File: config.mk
export PLATFORM = ihp-sg13g2
export DESIGN_NAME = etc1_block_stream
export DESIGN_NICKNAME = d
export VERILOG_FILES = /design/src/rtl/etc1_block_stream.sv
export SDC_FILE = /design/constraint.sdc
export NUM_CORES = 1
export LEC_CHECK = 0
export BUFFER_PORTS_ARGS = -buffer_cell sg13g2_buf_4
export CORE_UTILIZATION = 47
export DETAILED_ROUTE_END_ITERATION = 12
export GPL_TIMING_DRIVEN = 0
export MAX_ROUTING_LAYER = Metal4
export PLACE_DENSITY = 0.92
export SYNTH_ARGS = -nofsm -noshare
export SYNTH_HDL_FRONTEND = slang
export SYNTH_SLANG_ARGS = --single-unit
File: constraint.sdc
create_clock -name clk -period 3.12 [get_ports clk]
set_clock_uncertainty 0.15 [all_clocks]
set_input_delay 0.312 -clock clk [delete_from_list [all_inputs] [get_ports clk]]
set_output_delay 0.312 -clock clk [all_outputs]
set_load 0.02 [all_outputs]
File: src/rtl/etc1_block_stream.sv
// rtl/etc1_block_stream.sv - Streams one 64-bit ETC1 block as 16 RGB888 pixels through an external decoder.
module etc1_block_stream #(
    parameter bit COL_MAJOR = 1'b0
) (
    input  logic        clk,
    input  logic        reset,
    input  logic [63:0] blk_data,
    input  logic        blk_valid,
    output logic        blk_ready,
    output logic [63:0] dec_block,
    output logic [2:0]  dec_x,
    output logic [2:0]  dec_y,
    input  logic [23:0] dec_pixel,
    output logic [23:0] pix_data,
    output logic        pix_valid,
    input  logic        pix_ready,
    output logic        pix_last,
    output logic        busy
);

    typedef enum logic {IDLE, RUN} state_t;

    state_t      state;
    logic [3:0]  idx;
    logic [63:0] blk_reg;
    logic        out_free;
    logic        issue;
    logic        last_issue;

    assign out_free   = !pix_valid || pix_ready;
    assign issue      = (state == RUN) && out_free;
    assign last_issue = issue && (idx == 4'd15);

    // Accepting on the last issue lets back-to-back blocks stream with no bubble.
    assign blk_ready = !reset && ((state == IDLE) || last_issue);
    assign busy      = (state == RUN) || pix_valid;
    assign dec_block = blk_reg;
    assign dec_x     = COL_MAJOR ? {1'b0, idx[3:2]} : {1'b0, idx[1:0]};
    assign dec_y     = COL_MAJOR ? {1'b0, idx[1:0]} : {1'b0, idx[3:2]};

    always_ff @(posedge clk or posedge reset) begin
        if (reset) begin
            state     <= IDLE;
            idx       <= 4'd0;
            blk_reg   <= 64'd0;
            pix_data  <= 24'd0;
            pix_valid <= 1'b0;
            pix_last  <= 1'b0;
        end else begin
            if (issue) begin
                pix_data  <= dec_pixel;
                pix_valid <= 1'b1;
                pix_last  <= (idx == 4'd15);
                idx       <= idx + 4'd1;
            end else if (pix_valid && pix_ready) begin
                pix_valid <= 1'b0;
                pix_last  <= 1'b0;
            end

            if (blk_valid && blk_ready) begin
                blk_reg <= blk_data;
                idx     <= 4'd0;
                state   <= RUN;
            end else if (last_issue) begin
                state <= IDLE;
            end
        end
    end

endmodule
After elaboration in Yosys (flattened, before gate mapping):

Index checks and enable logic that the tools add are counted.

* memory bits (read-only): 0
* input bits: 92
* output and inout port bits: 98
* bits in latches: 0
* memories: 0
* register bits after elaboration: 95
* memory bits (writable): 0
* logic and storage cells: 29

* add/subtract/negate cells: 1
* muxes and demuxes: 7
* equality and inequality tests: 1
* $mul: 0
* bitwise operators: 1
* shift-type cells: 0
* divide/modulo/power cells: 0
* reductions and logical operators: 13
* order comparisons: 0

Operator list (number)
* $mux W4: 2
* $reduce_bool A2 Y1: 3
* $logic_and A1 B1 Y1: 5
* $mux W1: 5
* $add A4 B1 Y4 const B: 1
* $eq A4 B4 Y1 const B: 1
* $logic_or A1 B1 Y1: 3
* $logic_not A1 Y1: 2
* $not A1 Y1: 1

Logic depth before layout (Yosys ltp):

Gate-level depths: netlist of the first run.

* depth in word-level cells: 8
* mapped depth: 7
* gate-level depth less buffers: 4

Worst setup path after synthesis of the first run:

OpenSTA, ideal clock, no wires.

* path type: input -> register
* start: input reset
* end: register blk_reg[0], in the netlist dec_block[0]
* buffers on the path: 3
* data required time: 2851 ps
* data arrival time: 2410 ps
* slack: 441 ps
* stages: 6
* setup time: 119 ps
* cell sequence: inv_1 nand3_1 buf_4 buf_8 buf_8 mux2_1

* word-level cells in the longest chain between the ends: 3

Ends and longest elaborated chain
* start: declaration: line 6 `input logic reset,`
* $logic_not A1 Y1 (no source line)
* $logic_and A1 B1 Y1: line 35 `assign blk_ready = !reset && ((state == IDLE) || last_issue);`
* $logic_and A1 B1 Y1: line 60 `if (blk_valid && blk_ready) begin`
* end signal: assignment: line 61 `blk_reg <= blk_data;`
* end: declaration: line 25 `logic [63:0] blk_reg;`

No other way between the ends.
A chain may end at the register's enable or synchronous reset.

Final worst setup path of the first run:

* start: input reset
* end: register blk_reg[1], in the netlist dec_block[1]

Same word-level chain as after synthesis.

==> run metrics, run 1 <==
routed vias approximately 2800; max_cap viols 0; share of layout cells above drive strength 1 0.414; CTS resizes 0; tap cell count 0; Initial Util 0.481; synthesis-to-layout area growth 64.2%; R2R Setup Slk 1.18 ns; Die Footprint ~24000 um^2; ANT cells 0; Leak between 300 and 400 nW; Crit path top cell by count buf_1; Max-slew headroom 0.899; htree depth 4; worst reg2reg startpoint idx[0]$_DFFE_PP0P_; DR vias/cell about 5.4; R2R depth 9; Synth Cell Area 6680 um^2; Worst-Margin Slew 0.253 ns; Top Ports 190; slowest stage delay, CP about 0.25 ns; Req. time, crit path between 3 and 4 ns; Clk Latency, worst-skew pair between 0.3 and 0.4 ns; failing checks fanout limit; Routed Antenna Nets 0; post-synthesis cell type count 17; core area about 14000 um^2; cell family with most CP delay buffers and inverters; clk sinks 95; WS Path Type in2reg; clock-pin slew on the worst setup and hold paths approximately 0.03 ns; final wirelength 17.3 mm; Final GP Congestion 0.723; number of global-route vias before repair roughly 2900; global-route wire length before repair about 23 mm; gr usage total 0.123; Crit-path slowest cell buf_1; Nets between 600 and 700; worst slack at placement around 0.47 ns; period utilization 0.726; outcome finished, violations left; fin. max-slew vios 0; CTS tree done; Mapped Cells 223; fin util 0.790; clk root buf buf_4; final setup fails 0; clock buffer depth 2; VDD IR max about 9.2 mV; CTS buffer count 17; DRC 0; Worst Hold Depth 2; synthesis warning total 1; Mapped Avg Cell Area approximately 30 um^2; Post-Route Setup TNS 0 ns; FF+latch count, synth 95; final worst setup slack between 0.8 and 0.9 ns; critical path arrival roughly 2.3 ns; largest net degree at the start of global routing 17; DRT iter0 DRCs 104; Die Y 154 um; HPWL after DPL roughly 13 mm; Fmax 442 MHz; Seq/Total Area, Yosys 0.697; HP Start blk_data[56]; worst r2r dst dec_block[1]$_DFFE_PP0P_; WHS Endpoint dec_block[56]$_DFFE_PP0P_; unrepaired setup endpoints after global routing no; Bufs and invs on worst path 11; pwr dens ~460 nW/um^2; worst min-delay path class in2reg; Initial DRT Pass Iterations 4; Worst setup EP type flip-flop; Final min period approximately 2.3 ns; Port-buffer cells 187; grt total ovfl 0; Worst setup SP type primary input; Hold Vio Cnt, Final 0; CP Cell Sequence buf_4 -> inv_1 -> buf_1 -> buf_1 -> buf_1 -> buf_1 -> nand3_1 -> buf_4 -> buf_8 -> buf_1 -> buf_8 -> buf_1 -> mux2_1; initial antenna violation count 0; die width 154 um; FP Rows 31; Crit Path Max Fanout 8; Routed WL per cell 33.7 um; max-fanout violation count 1
-- what timing repair did --
action / CTS / global route
hold buffers: 0 / 61
setup buffers: 0 / 0
endpoints found under the hold margin: 0 / 61
-- how the worst max path moves through the flow --
stage,start,depth (start not counted),slack [ns],endpoint
4_1_cts,reset,13,0.82,dec_block[1]$_DFFE_PP0P_
3_3_place_gp,reset,7,-0.17,dec_block[1]$_DFFE_PP0P_
3_5_place_dp,reset,13,0.47,dec_block[0]$_DFFE_PP0P_
2_1_floorplan,reset,6,0.44,dec_block[0]$_DFFE_PP0P_
5_1_grt,reset,13,0.68,dec_block[1]$_DFFE_PP0P_
6_report,reset,13,0.86,dec_block[1]$_DFFE_PP0P_
-- report_power, final --
group	internal (mW)	switching [mW]	total (mW)
sequential	2.43	0.242	2.67
clock	0.387	0.280	0.668
combinational	0.992	0.721	1.71
-- cell usage after synthesis --
| cell type | count | share of area |
|---|---|---|
| mux2_1 | 88 | 0.24 |
| buf_4 | 6 | 0.013 |
| nor2b_1 | 1 | 0.0014 |
| and2_1 | 6 | 0.0081 |
| nand2_1 | 4 | 0.0043 |
| tielo | 1 | 0.0011 |
| buf_1 | 4 | 0.0043 |
| o21ai_1 | 2 | 0.0027 |
| nand2b_1 | 2 | 0.0027 |
| buf_2 | 1 | 0.0014 |
| nand3_1 | 3 | 0.0041 |
| inv_1 | 1 | 0.00081 |
| buf_8 | 2 | 0.0071 |
| dfrbpq_1 | 95 | 0.70 |
| xnor2_1 | 4 | 0.0087 |
| nand4_1 | 2 | 0.0033 |
| or2_1 | 1 | 0.0014 |
-- cells in the final DEF (no fill, tap or decap) --
cell / count
and2_1: 6
buf_1: 28
buf_2: 1
buf_4: 194
buf_8: 18
dfrbpq_1: 95
dlygate4sd3_1: 61
inv_1: 2
mux2_1: 88
nand2_1: 4
nand2b_1: 2
nand3_1: 3
nand4_1: 2
nor2b_1: 1
o21ai_1: 2
or2_1: 1
tielo: 2
xnor2_1: 4
-- layout make-up --
type                            count  area (um^2)
Buffer                             13          172
Clock buffer                       17          392
Clock inverter                      1         5.44
Fill cell                         444         2920
Inverter                            1         5.44
Multi-Input combinational cell    113         1840
Sequential cell                    95         4650
Tie cell                            2         14.5
Timing Repair Buffer              272         3880
-- worst register-to-register path, delay by kind of cell (launching register included) --
kind / cells / stage delay, ns
AND/OR/NAND/NOR: 2 / 0.34
multiplexers: 1 / 0.17
buffers and inverters: 5 / 0.69
flip-flops: 1 / 0.24
AO/OA/AOI/OAI: 1 / 0.23
-- stage by stage --
stage | hold slack, ns | power [mW] | instance area, um^2 | std cells
6_report | 0.0174 | 5.05 | 11000 | 514
3_5_place_dp | 0.146 | 4.33 | 9580 | 435
3_3_place_gp | 0.131 | 4.27 | 9400 | 411
4_1_cts | 0.00314 | 5.01 | 9970 | 453
5_1_grt | -0.00904 | 5.25 | 11000 | 514
2_1_floorplan | 0.164 | 3.41 | 6690 | 224
-- registers in the layout (all words and copies together) (netlist names) --
| name | cells |
|---|---|
| dec_block | 64 |
| idx | 4 |
| pix_data | 24 |
| pix_last | 1 |
| pix_valid | 1 |
| state | 1 |
-- layer usage --
metal   wire, um  part of all wire  track usage
Metal2     10200              0.59        0.223
Metal3      6980              0.40        0.140
Metal4       129            0.0074      0.00115
Metal5         0                 0            -
-- cells by family (layout without fill, tap and decap cells) --
family | Yosys count | count (layout) | share of synthesized area
AND/OR/NAND/NOR | 19 | 19 | 0.0253
flip-flops | 95 | 95 | 0.697
other | 1 | 2 | 0.00109
multiplexers | 88 | 88 | 0.239
AO/OA/AOI/OAI | 2 | 2 | 0.00272
XOR/XNOR | 4 | 4 | 0.00869
buffers and inverters | 14 | 304 | 0.0266
Power figures use the tool's default switching activity.
==> run 2: changes to the inputs <==
- ABC_AREA: unset -> 1
- CORE_UTILIZATION: 47 -> 44
- PLACE_DENSITY: 0.92 -> 0.88
- clock period: 3.12 -> 1.8 ns (I/O delays scaled with it)
==> run metrics, run 2 <==
outcome finished, violations left; failing checks fanout limit; clock-pin slew on the worst setup and hold paths roughly 0.04 ns; Largest register FFs 64; initial antenna violation count 0; Top Ports 190; Seq. cell area approximately 4700 um^2; final wirelength about 22 mm; pwr dens around 730 nW/um^2; Synth Cell Area 7650 um^2; R2R Setup Slk 0.14 ns; Routed WL per cell between 30 and 40 um; Most used DFF post-synth dfrbpq_1; Design Area, Final ~13000 um^2; Crit-path slowest cell dfrbpq_2; Fmax roughly 600 MHz; Hold Vio Cnt, Final 0; hold slack final between 0.07 and 0.08 ns; Final GP Congestion between 0.7 and 0.8; Final min period 1.66 ns; CTS tree done; R2R depth 13; Max-slew headroom 0.904; grt total ovfl 0; ANT cells 0; post-synthesis compound-gate area fraction 0.00830; Mapped Avg Cell Area slightly above 20 um^2; unrepaired setup endpoints after global routing no; Area after DPL roughly 11000 um^2; Crit path top cell by count nand2_2; critical path arrival about 1.7 ns; largest family of logic cells by synthesized area simple AND/OR/NAND/NOR gates; Die Y ~170 um; largest net degree at the start of global routing 17; DRC 0; fin. max-slew vios 0; most common cell after layout, fill and taps aside buf_4; htree depth 4; CTS buffer count 17; final setup fails 0; gr usage total 0.149; Non-Filler Instances 722; FILL cells between 600 and 700; VDD IR max 12.9 mV; Worst Hold Depth 5; clock buffer depth 2; WS Path Type reg2reg; max-fanout violation count 1; simple-gate area share of the yosys netlist 0.252; Nets slightly above 800; top-count cell post-synth dfrbpq_1; HP Start reset; synthesis warning total 1; core area between 15000 and 20000 um^2; fin util 0.748; Yosys top cell area share 0.608; worst r2r dst dec_block[22]$_DFFE_PP0P_; tap cell count 0; Initial DRT Pass Iterations 4; post-synth top area cell dfrbpq_1; xor-xnor portion of the synthesized cell area 0.00569; Worst setup EP type flip-flop; Crit Path Max Fanout 8; global-route wire length before repair between 30 and 40 mm; post-synthesis cell type count 21; footprint of the multi-input gates around 2500 um^2; clk root buf buf_4; share of layout cells above drive strength 1 0.389; worst reg2reg startpoint pix_valid$_DFFE_PP0P_; clk sinks 95; Post-Route Setup TNS 0 ns; routed vias about 4000; Post-synth top cells 95 x dfrbpq_1, 86 x nand2_1, 64 x nand4_1, 51 x nand2_2, 24 x mux2_1; DRT iter0 DRCs about 220; Clk Latency, worst-skew pair about 0.32 ns; max_cap viols 0; Req. time, crit path 1.86 ns; synthesis-to-layout area growth 65.1%; HPWL after DPL roughly 16 mm; slowest stage delay, CP 0.21 ns; Worst-Margin Slew between 0.2 and 0.25 ns; placed cells between 600 and 700; Leak 416 nW; Area contributors post-synth dfrbpq_1 61%, nand4_1 9.1%, nand2_1 8.2%; WHS Endpoint dec_block[36]$_DFFE_PP0P_; multiplexer area fraction after synthesis 0.0569; Worst setup SP type flip-flop; period utilization 0.919; Port-buffer cells around 190; Seq/Total Area, Yosys 0.608; Die Footprint 27900 um^2; most frequent cells in the layout 191 x buf_4, 94 x dfrbpq_1, 91 x dlygate4sd3_1; FP Rows 34; Initial Util 0.453; FF+latch count, synth 95; CP Cell Sequence nand2_2 -> nand2_2 -> buf_8 -> buf_4 -> inv_4 -> nand2_2 -> nand2_2 -> buf_8 -> buf_2 -> buf_2 -> buf_1 -> nand4_1 -> nand2_2; die width between 150 and 200 um; Mapped Cells roughly 380; worst min-delay path class in2reg; DR vias/cell 5.65; number of global-route vias before repair 4361; Post-CTS Setup Bufs 0; Routed Antenna Nets 0
-- run 2: cell types whose count changed after synthesis, sizes merged --
cell    before  now
nor2b        1    0
xnor2        4    1
mux2        88   24
nor3         0    2
xor2         0    2
nand3        3    2
or2          1    0
buf         13   35
nand4        2   64
inv          1    7
and2         6    1
a21oi        0    5
nand2        4  137
nand2b       2    1
-- run 2: kinds of logic after synthesis --
kind of cell,Yosys count
simple gates,207
flops,95
buf+inv,42
mux,24
compound gates,7
xor+xnor,3
other cells,1
-- run 2: metal layers --
metal | GRT usage | wire, um
Metal2 | 0.284 | 12000
Metal3 | 0.155 | 9080
Metal4 | 0.00573 | 682
Metal5 | - | 0
-- run 2: worst max-delay path by stage --
stage | endpoint | slack (ns) | startpoint | cells past startpoint
after global placement | dec_block[42]$_DFFE_PP0P_ | -0.48 | reset | 6
after detailed placement | dec_block[17]$_DFFE_PP0P_ | -0.41 | pix_ready | 17
after CTS | dec_block[32]$_DFFE_PP0P_ | 0.03 | pix_valid$_DFFE_PP0P_ | 15
after floorplan | dec_block[42]$_DFFE_PP0P_ | 0.04 | reset | 5
after global routing | dec_block[34]$_DFFE_PP0P_ | 0.01 | pix_valid$_DFFE_PP0P_ | 13
final | dec_block[22]$_DFFE_PP0P_ | 0.14 | pix_valid$_DFFE_PP0P_ | 13
-- run 2: power by group --
part	internal [mW]	total, mW	switching [mW]
clock	0.671	1.18	0.511
combinational	1.78	3.41	1.63
sequential	4.24	4.68	0.440
total	6.69	9.26	2.58
-- run 2: through the flow --
stage               setup slack [ns]  power (mW)
global route                  0.0121        9.69
floorplan                     0.0425        6.16
finish                         0.145        9.26
CTS                           0.0278        9.24
global placement              -0.483        7.74
detailed placement            -0.408        7.91
-- run 2: layout make-up --
| cell class | instances | share of cell area |
|---|---|---|
| Buffer | 35 | 0.0378 |
| Clock buffer | 17 | 0.0310 |
| Clock inverter | 1 | 0.000431 |
| Inverter | 7 | 0.00345 |
| Multi-Input combinational cell | 241 | 0.196 |
| Sequential cell | 95 | 0.368 |
| Tie cell | 2 | 0.00115 |
| Timing Repair Buffer | 324 | 0.362 |
-- run 2: worst max-delay path: cells and delay by family (launching register included) --
kind | cells | cell delay, ns
DFF | 1 | 0.21
buffers and inverters | 7 | 0.72
and+or+nand+nor | 6 | 0.45
-- run 2: timing repair --
item                                    in CTS  in global routing
hold endpoints to repair                    93                  0
pin swaps                                    0                  1
hold buffers                                91                  0
endpoints found under the setup margin      59                 52
gates resized for setup                      8                  7
==> run 3: changes to the inputs <==
- CORE_UTILIZATION: 44 -> 49
- PLACE_DENSITY: 0.88 -> 0.92
- clock period: 1.8 -> 1.7 ns (I/O delays scaled with it)
==> run metrics, run 3 (same netlist as run 2, synthesis figures left out) <==
DR vias/cell ~5.9; Routed WL per cell ~32 um; clk sinks 95; tap cell count 0; most frequent cells in the layout 197 x buf_4, 94 x dfrbpq_1, 91 x dlygate4sd3_1; DRC 0; Routed Antenna Nets 0; Worst setup EP type flip-flop; Initial Util 0.509; worst reg2reg startpoint state$_DFFE_PP0P_; Top Ports 190; Initial DRT Pass Iterations 4; hold slack final around 0.039 ns; max-fanout violation count 1; Final GP Congestion 0.703; Nets 816; outcome finished, violations left; Combinational Power Share 0.374; initial antenna violation count 0; Die Y around 160 um; Port-buffer cells around 190; CTS tree done; worst min-delay path class in2reg; clk root buf buf_4; internal power a little over 7 mW; DRT iter0 DRCs 274; largest net degree at the start of global routing 17; clock group share of total power 0.127; switching part of the total 0.286; slowest stage delay, CP ~0.23 ns; failing checks fanout limit; unrepaired setup endpoints after global routing yes; Worst-Margin Slew approximately 0.26 ns; clock-pin slew on the worst setup and hold paths 0.04 ns; worst r2r dst dec_block[63]$_DFFE_PP0P_; max_cap viols 0; WHS Endpoint dec_block[61]$_DFFE_PP0P_; pwr dens approximately 790 nW/um^2; CP Cell Sequence nand2_2 -> buf_8 -> buf_4 -> inv_4 -> nand2_2 -> nand2_2 -> buf_8 -> buf_4 -> buf_8 -> buf_4 -> nand4_1 -> nand2_1; Req. time, crit path 1.75 ns; share of layout cells above drive strength 1 0.394; Max-slew headroom 0.897; Final min period about 1.6 ns; number of global-route vias before repair approximately 4400; ANT cells 0; Die Footprint between 20000 and 30000 um^2; final wirelength 23.4 mm; clock buffer depth 2; critical path launch point state$_DFFE_PP0P_; Hold Vio Cnt, Final 0; grt total ovfl 0; Post-CTS Setup Bufs 0; Crit-path slowest cell dfrbpq_1; global-route wire length before repair ~35 mm; Leak 309 nW; htree depth 4; Post-Route Setup TNS 0 ns; critical path arrival 1.69 ns; period utilization 0.964; gr usage total 0.171; CTS buffer count 17; R2R depth 12; WS Path Type reg2reg; synthesis-to-layout area growth 65.9%; final setup fails 0; Seq pwr share 0.499; HP Start blk_valid; fin. max-slew vios 0; Largest register FFs 64; Worst setup SP type flip-flop; Clk Latency, worst-skew pair roughly 0.34 ns; Worst Hold Depth 4; HPWL after DPL about 16 mm; Fmax just over 600 MHz; die width between 150 and 200 um; switching pwr approximately 2.9 mW; routed vias 4232; FP Rows 32; R2R Setup Slk between 0.06 and 0.07 ns; most common cell after layout, fill and taps aside buf_4; Crit Path Max Fanout 8; VDD IR max between 10 and 15 mV; core area 15000 um^2
[run 3: repair_timing]
| item | in CTS | in global routing |
|---|---|---|
| pin swaps | 1 | 3 |
| endpoints found under the setup margin | 61 | 52 |
| resized for setup | 16 | 9 |
| hold buffers | 91 | 0 |
| hold endpoints to repair | 93 | 0 |
[run 3: metrics by stage]
stage          cell area [um^2]   util  setup slack, ns  total power, mW  cells
2_1_floorplan              7670      -            0.345             6.52    380
3_3_place_gp              10400  0.689          -0.0151             8.18    566
3_5_place_dp              10700  0.713           -0.507             8.41    614
4_1_cts                   12600  0.841          0.00886             9.82    723
5_1_grt                   12700  0.844          -0.0155             10.4    723
6_report                  12700  0.844           0.0619             9.98    723
[run 3: power groups by stage]
stage | Combinational [mW] | Clock [mW] | Sequential, mW
final | 3.73 | 1.27 | 4.98
after global routing | 3.97 | 1.36 | 5.05
after CTS | 3.61 | 1.26 | 4.95
after detailed placement | 3.44 | 0 | 4.97
after global placement | 3.26 | 0 | 4.92
after floorplan | 1.07 | 0 | 5.45
[run 3: worst max path at each step]
| stage | end | slack [ns] | cells past startpoint |
|---|---|---|---|
| finish | dec_block[63]$_DFFE_PP0P_ | 0.06 | 12 |
| global route | blk_ready | -0.02 | 8 |
| CTS | dec_block[19]$_DFFE_PP0P_ | 0.009 | 15 |
| detailed placement | dec_block[19]$_DFFE_PP0P_ | -0.51 | 17 |
| global placement | dec_block[48]$_DFFE_PP0P_ | -0.02 | 6 |
| floorplan | dec_block[42]$_DFFE_PP0P_ | 0.34 | 5 |
[run 3: final cells by class]
type,count,area (um^2)
Timing Repair Buffer,325,4620
Tie cell,2,14.5
Clock inverter,1,5.44
Multi-Input combinational cell,241,2470
Sequential cell,95,4660
Clock buffer,17,392
Buffer,35,497
Inverter,7,43.5
Fill cell,441,2340
[run 3: worst max-delay path, delay by kind of cell (launching register included)]
kind | cells | cell delay [ns]
DFF | 1 | 0.23
buffers and inverters | 7 | 0.62
and+or+nand+nor | 5 | 0.51
[run 3: routing by layer]
metal,vias up,wire length [um],global-route usage
Metal1,2057,-,-
Metal2,2037,13200,0.340
Metal3,138,9230,0.166
Metal4,0,938,0.00690
Metal5,-,0,-
